<file path="config.mk">
export PLATFORM = ihp-sg13g2
export DESIGN_NAME = p_i_cache_control
export DESIGN_NICKNAME = d
export VERILOG_FILES = /design/src/rtl/p_i_cache_control.sv
export SDC_FILE = /design/constraint.sdc
export NUM_CORES = 1
export LEC_CHECK = 0
export ABC_AREA = 1
export BUFFER_PORTS_ARGS = -buffer_cell sg13g2_buf_2
export CORE_MARGIN = 22
export CORE_UTILIZATION = 46
export DETAILED_ROUTE_END_ITERATION = 7
export PLACE_DENSITY = 0.83
export SLEW_MARGIN = 20
export SYNTH_ARGS = -nofsm -noshare
export SYNTH_HDL_FRONTEND = slang
export SYNTH_SLANG_ARGS = --single-unit
</file>
<file path="constraint.sdc">
create_clock -name clk -period 2.55 [get_ports clk]
set_input_delay 0.255 -clock clk [delete_from_list [all_inputs] [get_ports clk]]
set_output_delay 0.255 -clock clk [all_outputs]
set_load 0.01 [all_outputs]
</file>
<file path="src/rtl/p_i_cache_control.sv">
// Instruction-cache controller: hit/miss FSM (CHECK/FETCH/FILL), 4-way tree-PLRU
// victim choice and update, per-way fill controls and wrapping hit/miss counters.
package p_i_cache_types;
    typedef enum logic [1:0] {
        no_write        = 2'b00,
        mem_write_cache = 2'b01,
        mem_write_cpu   = 2'b10
    } dataarraymux_sel_t;
endpackage

module p_i_cache_control
    import p_i_cache_types::*;
#(
    parameter int NUM_WAYS = 4,
    parameter int CNT_W    = 32
) (
    input  logic                               clk,
    input  logic                               rst,
    input  logic                               mem_read,
    output logic                               mem_resp,
    input  logic                               hit,
    input  logic [NUM_WAYS-1:0]                way_hit,
    input  logic [NUM_WAYS-1:0]                v_dataout,
    input  logic [2:0]                         LRU_array_dataout,
    output logic                               pmem_read,
    input  logic                               pmem_resp,
    output logic [NUM_WAYS-1:0]                v_array_load,
    output logic [NUM_WAYS-1:0]                v_array_datain,
    output logic [NUM_WAYS-1:0]                tag_array_load,
    output logic                               LRU_array_load,
    output logic [2:0]                         LRU_array_datain,
    output dataarraymux_sel_t [NUM_WAYS-1:0]   write_en_MUX_sel,
    output dataarraymux_sel_t [NUM_WAYS-1:0]   data_array_datain_MUX_sel,
    output logic [CNT_W-1:0]                   hit_count,
    output logic [CNT_W-1:0]                   miss_count
);
    typedef enum logic [1:0] {CHECK, FETCH, FILL} state_t;

    state_t           r_state;
    logic [1:0]       r_victim;
    logic [CNT_W-1:0] r_hit_count;
    logic [CNT_W-1:0] r_miss_count;

    logic [1:0] w_victim;
    logic [1:0] w_hit_way;
    logic [2:0] w_lru_next;
    logic       w_check_req;
    logic       w_fill;

    // Lowest invalid way wins; the PLRU tree only decides when every way is valid.
    always_comb begin
        w_victim = LRU_array_dataout[0] ? (LRU_array_dataout[2] ? 2'd3 : 2'd2)
                                        : (LRU_array_dataout[1] ? 2'd1 : 2'd0);
        for (int i = NUM_WAYS - 1; i >= 0; i--)
            if (!v_dataout[i]) w_victim = 2'(i);
    end

    always_comb begin
        w_hit_way = 2'd0;
        for (int i = 0; i < NUM_WAYS; i++)
            if (way_hit[i]) w_hit_way = 2'(i);
    end

    // Point the tree away from the way just used.
    always_comb begin
        w_lru_next = LRU_array_dataout;
        case (w_hit_way)
            2'd0: begin w_lru_next[0] = 1'b1; w_lru_next[1] = 1'b1; end
            2'd1: begin w_lru_next[0] = 1'b1; w_lru_next[1] = 1'b0; end
            2'd2: begin w_lru_next[0] = 1'b0; w_lru_next[2] = 1'b1; end
            default: begin w_lru_next[0] = 1'b0; w_lru_next[2] = 1'b0; end
        endcase
    end

    // Gating with rst keeps every control low while reset is held.
    assign w_check_req      = rst && (r_state == CHECK) && mem_read;
    assign w_fill           = rst && (r_state == FILL);
    assign mem_resp         = w_check_req && hit;
    assign LRU_array_load   = mem_resp;
    assign LRU_array_datain = mem_resp ? w_lru_next : 3'b000;
    assign pmem_read        = rst && (r_state == FETCH);
    assign hit_count        = r_hit_count;
    assign miss_count       = r_miss_count;

    for (genvar g = 0; g < NUM_WAYS; g++) begin : g_way
        logic w_fill_way;
        assign w_fill_way                   = w_fill && (r_victim == 2'(g));
        assign tag_array_load[g]            = w_fill_way;
        assign v_array_load[g]              = w_fill_way;
        assign v_array_datain[g]            = w_fill_way;
        assign write_en_MUX_sel[g]          = w_fill_way ? mem_write_cache : no_write;
        assign data_array_datain_MUX_sel[g] = w_fill_way ? mem_write_cache : no_write;
    end

    always_ff @(posedge clk or negedge rst) begin
        if (!rst) begin
            r_state      <= CHECK;
            r_victim     <= 2'd0;
            r_hit_count  <= '0;
            r_miss_count <= '0;
        end else begin
            case (r_state)
                CHECK: begin
                    if (mem_read) begin
                        if (hit) begin
                            r_hit_count <= r_hit_count + 1'b1;
                        end else begin
                            r_miss_count <= r_miss_count + 1'b1;
                            r_victim     <= w_victim;
                            r_state      <= FETCH;
                        end
                    end
                end
                FETCH:   if (pmem_resp) r_state <= FILL;
                FILL:    r_state <= CHECK;
                default: r_state <= CHECK;
            endcase
        end
    end
endmodule

</file>
==> Word level (Yosys, flattened, before mapping) <==
Index checks and enable logic that the tools add are counted.
W data, S select, Z words.
{ "op_classes": {"n_shift": 0, "multipliers": 0, "magnitude_cmp": 0, "muxes": 22, "n_div": 0, "reduce_logical": 16, "bitwise": 1, "eq_ne": 10, "add_sub_neg": 2} }
{ "ops": {"columns": ["operator", "n"], "rows": [
  ["$add A32 B1 Y32 const B", 2],
  ["$mux W2", 10],
  ["$logic_and A1 B1 Y1", 9],
  ["$reduce_and A3 Y1", 3],
  ["$eq A2 B2 Y1 const B", 4],
  ["$mux W1", 8],
  ["$eq A2 B1 Y1 const B", 3],
  ["$logic_not A2 Y1", 3],
  ["$ne A2 B2 Y1 const B", 3],
  ["$pmux W1 S2", 2],
  ["$pmux W2 S2", 1],
  ["$mux W3", 1],
  ["$reduce_or A2 Y1", 1],
  ["$not A1 Y1", 1]
]} }
{ "word_totals": {"n_memories": 0, "mem_bits_rw": 0, "regBits": 68, "latch_bits": 0, "romBits": 0, "word_cells": 55, "input_bits": 16} }

==> Logic depth before layout (Yosys ltp) <==
Gate-level depths: netlist of run 1.
{ "depth": {"ltp_word": 7, "depth_mapped": 13, "mapped_depth_nobuf": 13} }

==> Worst setup path before layout of run 1 <==
Ideal clock, no wire load.
{ "synth_timing": {"path_type": "in2reg", "from": "input hit", "to": "register r_miss_count[28], in the netlist miss_count[28]", "t_required_ps": 2426, "arrival_time_ps": 1678, "path_slack_ps": 749, "path_stages": 11, "cell_sequence": "inv_1 nand2_1 nor2_2 nand3_1 nor2b_2 nand4_1 nor3_2 nand4_1 nor3_2 nand2_1 xnor2_1"} }
{ "synth_between": {"elab_chain_len": 2} }
{ "synth_rtl": {"columns": ["item", "line_no", "source"], "rows": [
  ["start: declaration", "21", "input logic hit,"],
  ["$not A1 Y1 (no source line)", null, null],
  ["$reduce_and A3 Y1 (no source line)", null, null],
  ["end signal: assignment", "108", "r_miss_count <= r_miss_count + 1'b1;"],
  ["end: declaration", "42", "logic [CNT_W-1:0] r_miss_count;"]
]} }
No other way between the ends.
A chain may end at the register's enable or synchronous reset.

==> Final worst setup path of run 1 <==
{ "layout_timing": {"from": "register r_hit_count[0], in the netlist hit_count[0]", "to": "register r_hit_count[24], in the netlist hit_count[24]"} }
{ "layout_between": {"elab_chain_len": 1} }
{ "layout_rtl": {"columns": ["item", "line_no", "source"], "rows": [
  ["start: declaration", "41", "logic [CNT_W-1:0] r_hit_count;"],
  ["start signal: assignment", "106", "r_hit_count <= r_hit_count + 1'b1;"],
  ["$add A32 B1 Y32", "106", null]
]} }
No other way between the ends.

==> results.txt, run 1 <==
- The kind of cell with the highest combined delay along the critical path is simple AND/OR/NAND/NOR gates.
- Max-cap violations in this run came to 0.
- End-of-flow core utilization: 0.576
- The number of clock buffers added by TritonCTS is 17.
- The number of antenna violations at the first check in global routing is 0.
- In this run the mean area of a mapped cell was 17.7 um^2.
- Placer Congestion: 0.564
- The largest individual stage delay along the critical path comes from the cell nand4_1.
- Data arrival, critical path: 2.29 ns
- The routed design has 11.5 mm of wire.
- Drt pass-1 iters: 4
- Post-CTS setup buffers: 0
- Top cell type's share of synthesized area: 0.583
- Along the worst path, the maximum fanout reaches 5.
* Detail-routed net length per standard cell: 25.8 um
- The synthesized netlist contains 23 unique library cells.
- Ports: 114
- Capture instance of the worst register-to-register path: hit_count[24]$_DFFE_PN0P_
- HPWL after detailed placement: 9.35 mm
* Tapcells inserted: 0
* Ordered cell list for the critical path: nand2_1, nor3_2, nand4_1, nor3_2, nand3_1, nor3_2, nand3_1, nor3_1, nand3_1, nand2_1
- Hold path endpoint: r_state[0]$_DFFE_PN0P_
- Largest cells by area after synthesis: dfrbpq_1 58%, xnor2_1 7.4%, xor2_1 5.1%
* Routed vias: 2359
- After clock tree synthesis, the flow added hold-fix buffers numbering 0.
- Result of the run: finished with violations
- Layout cell share with drive strength beyond 1: 0.295
- Detailed Route Iter0 Violations: 57
- VDD IR max: 4.75 mV
- Clock Latency Late Sink: 0.33 ns
- Dividing the detail-routed via count by the number of cells gives 5.31.
- The startpoint identified for the worst hold timing path is pmem_resp.
- Clock tree synthesis found a total of 68 sinks.
- The synthesized design contains 68 register bits.
- For this run, the number of Yosys warnings is 1.
* Die extent in x: 155 um
* Final Cycle Share: 0.814
- For this run the aggregate overflow at the end of global routing stands at 0.
* Library cell occupying the most area in the post-synthesis netlist: dfrbpq_1
* Detail Route Antenna Nets: 0
* Type of the tightest min-delay check: primary input to flip-flop
- Total die area: 0.0242 mm^2
- In this run the vertical extent of the chip is 155 um.
- After filler insertion, the fill cell instance count of the layout stands at 662.
* Buf+Inv Stages, Crit Path: 0
* Type of element capturing the critical path: flip-flop
* Least-Margin Pin Slew: 0.278 ns
* Count of buffers inserted at the top-level ports: 104
* Final net count: 450
* Endpoint required time on the critical path: 2.76 ns
- For the final database, setup skew stands at 0.00340 ns.
* WHS Path Cells: 2
- In the final timing run, aggregate negative setup slack is 0 ns.
- The design draws 0.00265 W.
- For this run, the number of standard cells in the final layout without fillers is 444.
- Setup violations remaining at the end of the flow were counted as 0.
- Startpoint types: flip-flop
* Failing checks: fanout limit
* Crit Path Class: flip-flop to flip-flop
* Cell count after placement: 415
- In this run the clock root is driven by a buf_4.
- The number of global-route vias before repair came to 2494.
- Starting utilization of the core area: 0.468
* Post-CTS Resized: 0
- The first global-routing pass estimated 17.7 mm of wire.
* Pin count of the biggest net entering global routing: 17
- The number of max-fanout violations in the final report is 1.
* Number of antenna cells inserted: 0
- In this run the critical register-to-register path is launched from hit_count[0]$_DFFE_PN0P_.
- Number of cells produced by synthesis: 323
* Reg clk slew, reported paths: 0.03 ns
- Leak pwr: 363 nW
* Placement Rows: 29
- Summing every instance area after synthesis gives 0.00572 mm^2.
* Area delta synth->final: 23.0%
* Total count of hold-check failures in the final report: 0
* Maximum count of clock buffers along a single path: 2
- Maximum operating frequency: 0.482 GHz
- Standard cell core area: 0.0122 mm^2
- Across all register-to-register paths, the minimum setup slack is 0.47 ns.
- Proportion of synthesized chip area in sequential cells: 0.583
* Post-route DRC violation count: 0
* Maximum cell stage delay along the critical path: 0.24 ns
- H-tree levels: 4
* Setup repair after global routing missed its margin: false
* Clock tree from TritonCTS: built
- Measured in cells, the most critical reg-to-reg path has a length of 10.
- Final critical path time including I/O delays and setup: 2.08 ns
- In this run the power density over the cells is 377 mW/mm^2.
- Final Max Tran Viols: 0
- Measured against its own limit, the worst slew margin works out to 0.889.
* Overall global routing resource usage: 0.0673
[final cells by class]
type	count	area [um^2]	area share
Multi-Input combinational cell	195	1990	0.284
Tie cell	8	58.1	0.00826
Sequential cell	68	3330	0.474
Clock inverter	12	65.3	0.00929
Timing Repair Buffer	114	1020	0.145
Inverter	30	174	0.0248
Clock buffer	17	392	0.0557
[cell usage in the layout, fill, tap and decap left out]
| cell | Yosys | final |
|---|---|---|
| nor2_1 | 25 | 25 |
| nor4_1 | 1 | 1 |
| nand2_1 | 38 | 38 |
| inv_4 | 2 | 2 |
| nand2_2 | 1 | 1 |
| dfrbpq_1 | 68 | 68 |
| nor3_2 | 5 | 5 |
| nor3_1 | 12 | 12 |
| nor2_2 | 1 | 1 |
| inv_1 | 28 | 40 |
| a21oi_1 | 13 | 13 |
| xor2_1 | 20 | 20 |
| nand4_1 | 13 | 13 |
| buf_2 | 0 | 104 |
| nor2b_2 | 1 | 1 |
| xnor2_1 | 29 | 29 |
| tielo | 1 | 8 |
| buf_4 | 0 | 1 |
| and2_1 | 2 | 2 |
| o21ai_1 | 3 | 3 |
| nand3b_1 | 1 | 1 |
| nor2b_1 | 15 | 15 |
| buf_8 | 0 | 16 |
| buf_1 | 29 | 10 |
| nand2b_1 | 1 | 1 |
| nand3_1 | 14 | 14 |
[state kept, by name, summed over array words and instances (netlist names)]
register,flops
hit_count,32
miss_count,32
r_state,2
r_victim,2
[stage by stage]
step	cell area (um^2)	worst slack [ns]	hold slack, ns
final	7030	0.473	0.0681
after global routing	7030	0.192	0.0502
after CTS	7030	0.497	0.0542
after detailed placement	6570	0.421	0.273
after global placement	6570	0.469	0.270
after floorplan	5770	0.749	0.285
[worst max-delay path by stage]
stage	end	slack, ns	from	cells after the start
floorplan	miss_count[28]$_DFFE_PN0P_	0.75	hit	11
global placement	hit_count[24]$_DFFE_PN0P_	0.47	hit	11
detailed placement	hit_count[24]$_DFFE_PN0P_	0.42	hit	11
CTS	hit_count[24]$_DFFE_PN0P_	0.50	hit_count[0]$_DFFE_PN0P_	10
global route	hit_count[24]$_DFFE_PN0P_	0.19	hit_count[0]$_DFFE_PN0P_	10
finish	hit_count[24]$_DFFE_PN0P_	0.47	hit_count[0]$_DFFE_PN0P_	10
[Yosys cell counts]
| cell | number |
|---|---|
| a21oi_1 | 13 |
| and2_1 | 2 |
| buf_1 | 29 |
| dfrbpq_1 | 68 |
| inv_1 | 28 |
| inv_4 | 2 |
| nand2_1 | 38 |
| nand2_2 | 1 |
| nand2b_1 | 1 |
| nand3_1 | 14 |
| nand3b_1 | 1 |
| nand4_1 | 13 |
| nor2_1 | 25 |
| nor2_2 | 1 |
| nor2b_1 | 15 |
| nor2b_2 | 1 |
| nor3_1 | 12 |
| nor3_2 | 5 |
| nor4_1 | 1 |
| o21ai_1 | 3 |
| tielo | 1 |
| xnor2_1 | 29 |
| xor2_1 | 20 |
[metal layers]
layer	routed length, um	global-route usage	part of all wire	up-vias
Metal1	-	-	-	1290
Metal2	6460	0.177	0.56	1040
Metal3	4880	0.102	0.43	29
Metal4	108	0	0.0094	0
Metal5	0	0	0	-
[cell families after synthesis]
family	after synthesis	share of synthesized area
AOI/OAI and AO/OA	16	0.0254
xor gates and xnor gates	49	0.124
buffers and inverters	59	0.0673
DFF	68	0.583
other	1	0.00127
and+or+nand+nor	130	0.199
[power breakdown]
group	internal (W)	switching (W)
clock network	0.000486	0.000306
registers	0.00157	0.0000610
logic	0.0000991	0.000130
(Power assumes the default switching activity.)
==> inputs of run 2 (changes only) <==
--- a/config.mk
+++ b/config.mk
@@ -10,7 +10,7 @@
 export CORE_MARGIN = 22
 export CORE_UTILIZATION = 46
 export DETAILED_ROUTE_END_ITERATION = 7
-export PLACE_DENSITY = 0.83
+export PLACE_DENSITY = 0.86
 export SLEW_MARGIN = 20
 export SYNTH_ARGS = -nofsm -noshare
 export SYNTH_HDL_FRONTEND = slang
==> constraint.sdc (replaced) <==
create_clock -name clk -period 1.8 [get_ports clk]
set_input_delay 0.18 -clock clk [delete_from_list [all_inputs] [get_ports clk]]
set_output_delay 0.18 -clock clk [all_outputs]
set_load 0.01 [all_outputs]
==> run 2 against run 1 <==
The flow still finishes with violations (fanout limit). Via count grew 5.6%. Worst setup slack got worse by 0.39 ns. Power is 42% higher. Global-route usage about the same. Highest routed layer unchanged.
==> results.txt, run 2 (synthesis results as in run 1) <==
- Maximum cell stage delay along the critical path: 0.22 ns (was 0.24 ns)
- Cell at the root of the clock tree: buf_4 (unchanged)
- The final RePlAce weighted congestion is 0.572 (was 0.564).
- The leftover overflow at the end of global routing came to 0 (unchanged).
- Non-filler instance count after layout: 472 (was 444)
- Leading cell types in the layout, fill and taps excluded: 105 x buf_2, 65 x dfrbpq_1, 40 x inv_1 (was 104 x buf_2, 68 x dfrbpq_1, 40 x inv_1)
- Post-route DRC violation count: 0 (unchanged)
- The number of buffer and inverter stages on the critical path was 1 (was 0).
- Number of setup violations in the final report: 0 (unchanged)
- Starting utilization of the core area: 0.468 (unchanged)
- The top fanout value on the critical path was 5 (unchanged).
- Clock tree from TritonCTS: built (unchanged)
- The gate family responsible for the most delay along the worst path is simple AND/OR/NAND/NOR gates (unchanged).
- The detailed-router iteration count before antenna repair is 4 (unchanged).
- Cell count after placement: 424 (was 415)
* Number of buffers created by CTS: 17 (unchanged)
- Layout cell share with drive strength beyond 1: 0.297 (was 0.295)
- Final net count: 478 (was 450)
- The category of the critical setup timing path is flip-flop to flip-flop (unchanged).
* Result of the run: finished with violations (unchanged)
* Failing checks: fanout limit (unchanged)
- The global router's overall resource usage was 0.0675 (was 0.0673).
* Power density over the cells: 517 mW/mm^2 (was 377 mW/mm^2)
* Leak pwr: 353 nW (was 363 nW)
- The reported max-cap violation count was 0 (unchanged).
- The horizontal extent of the die came to 155 um (unchanged).
* Switching power summed over all nets: 0.000700 W (was 0.000497 W)
- The element type at the critical path end was a flip-flop (unchanged).
* Final Max Tran Viols: 0 (unchanged)
- The total routed wirelength is 11.9 mm (was 11.5 mm).
- Tapcells inserted: 0 (unchanged)
- Sum of internal, switching and leakage power: 0.00376 W (was 0.00265 W)
- The number of global-route vias before repair came to 2577 (was 2494).
- Maximum count of clock buffers along a single path: 2 (unchanged)
- The path category of the worst min-delay check is primary input to flip-flop (unchanged).
- Clock Latency Late Sink: 0.33 ns (about the same)
* Detailed Route Iter0 Violations: 133 (was 57)
* Detail-routed net length per standard cell: 25.3 um (was 25.8 um)
* Maximum operating frequency: 0.583 GHz (was 0.482 GHz)
- Least-Margin Pin Slew: 0.265 ns (was 0.278 ns)
* VDD IR max: 8.87 mV (was 4.75 mV)
- The via total after detailed routing came to 2492 (was 2359).
* Gate power share: 0.089 (was 0.086)
- The final clock period utilization by the worst path was 0.952 (was 0.814).
- Total count of hold-check failures in the final report: 0 (unchanged)
- Data arrival, critical path: 1.93 ns (was 2.29 ns)
- Number of antenna violations at the first check in global routing: 0 (unchanged)
- H-tree levels: 4 (unchanged)
- Ordered cell list for the critical path: inv_4, nand2_2, nor2_2, nand3_1, nor2b_2, nand4_1, nor3_2, nand4_1, nor3_2, nand3_1, nand2_1, nand2_1 (was nand2_1, nor3_2, nand4_1, nor3_2, nand3_1, nor3_2, nand3_1, nor3_1, nand3_1, nand2_1)
- Pin count of the biggest net entering global routing: 17 (unchanged)
- The leading cell type in the layout, fill and taps excluded is buf_2 (unchanged).
- Part of the total power dissipated in the clock network: 0.296 (was 0.299)
- The critical path data required time was 2.02 ns (was 2.76 ns).
- Final critical path time including I/O delays and setup: 1.71 ns (was 2.08 ns)
- The die outline height was 155 um (unchanged).
- The total half-perimeter wirelength after legalization and detailed placement was 9.57 mm (was 9.35 mm).
- The number of buffers added on ports is 104 (unchanged).
* Setup repair after global routing missed its margin: true (was false)
* Total area of multi-input combinational cells: 0.00202 mm^2 (was 0.00199 mm^2)
* Sum Neg Setup Slack: 0 ns (unchanged)
- Area delta synth->final: 27.2% (was 23.0%)
* Switching fraction of total power: 0.186 (was 0.188)
- Fill cells: 647 (was 662)
* Number of antenna cells inserted: 0 (unchanged)
* Post-detailed-route via-to-cell ratio: 5.28 (was 5.31)
- The number of nets with antenna violations after routing is 0 (unchanged).
* CTS sink cnt: 68 (unchanged)
* Sequential share of power: 0.616 (was 0.614)
* Max-fanout violation count: 1 (unchanged)
* Worst path slowest cell: nor3_2 (was nand4_1)
- The overall die area came to 0.0242 mm^2 (unchanged).
- Startpoint types: flip-flop (unchanged)
- Relative slew slack: 0.894 (was 0.889)
- The wire length of the first global-routing pass came to 17.7 mm (about the same).
* Sequential cell area in the final layout: 0.00334 mm^2 (was 0.00333 mm^2)
* Standard cell core area: 0.0122 mm^2 (unchanged)
- The final setup skew came to 0.00360 ns (was 0.00340 ns).
- The design internal power was 0.00306 W (was 0.00215 W).
* Reg clk slew, reported paths: 0.03 ns (about the same)
- The I/O pin total came to 114 (unchanged).
- The number of rows created at floorplan was 29 (unchanged).
==> run 2: cell types whose count changed in the layout (fill, tap and decap cells not counted), sizes merged <==
cell,change
buf,+27
dlygate4sd3,+1
==> run 2: layout make-up <==
| class | count | share of cell area |
|---|---|---|
| sequential | 68 | 0.459 |
| multi-input combinational | 195 | 0.277 |
| timing repair buffer | 142 | 0.169 |
| clock buffer | 17 | 0.0539 |
| inverter | 30 | 0.0240 |
| clock inverter | 12 | 0.00898 |
| tie | 8 | 0.00798 |
==> run 2: path summary, 6_finish.rpt <==
kind	startpoint	endpoint	slack (ns)	cells past startpoint
worst max-delay path	r_state[0]$_DFFE_PN0P_	miss_count[30]$_DFFE_PN0P_	0.09	12
worst min-delay path	v_dataout[0]	r_victim[0]$_DFFE_PN0P_	0.03	3
worst max register to register	r_state[0]$_DFFE_PN0P_	miss_count[30]$_DFFE_PN0P_	0.09	12
worst min register to register	miss_count[15]$_DFFE_PN0P_	miss_count[15]$_DFFE_PN0P_	0.29	1
max in group asynchronous	rst	miss_count[31]$_DFFE_PN0P_	1.04	4
min in group asynchronous	rst	miss_count[2]$_DFFE_PN0P_	0.09	1
==> run 2: metal layers <==
layer,wire length [um],share of wire,global-route usage
Metal2,6720,0.56,0.180
Metal4,130,0.011,0
Metal3,5080,0.43,0.100
Metal5,0,0,0
==> run 2: worst min-delay path: stages <==
cell and delay, ns:
buf_2 0.06, nand3_1 0.04, o21ai_1 0.04
==> run 2: power groups by stage <==
| stage | clock (W) | combinational, W | sequential, W |
|---|---|---|---|
| 2_1_floorplan | 0 | 0.000129 | 0.00234 |
| 3_3_place_gp | 0 | 0.000318 | 0.00232 |
| 3_5_place_dp | 0 | 0.000324 | 0.00233 |
| 4_1_cts | 0.00114 | 0.000328 | 0.00231 |
| 5_1_grt | 0.00120 | 0.000366 | 0.00233 |
| 6_report | 0.00111 | 0.000333 | 0.00232 |
==> run 2: what timing repair did <==
action / in CTS / in global routing
hold buffers: 1 / 0
endpoints found under the hold margin: 1 / 0
resized for setup: 0 / 8
endpoints found under the setup margin: 0 / 12
setup buffers: 0 / 18
==> run 2: through the flow <==
stage	util	hold slack (ns)	setup WS, ns	instance area, um^2
floorplan	-	0.262	0.0412	5770
global placement	0.544	0.270	0.123	6640
detailed placement	0.544	0.279	0.0187	6640
CTS	0.583	0.0146	0.0205	7110
global route	0.596	0.0114	-0.0525	7270
finish	0.596	0.0270	0.0862	7270
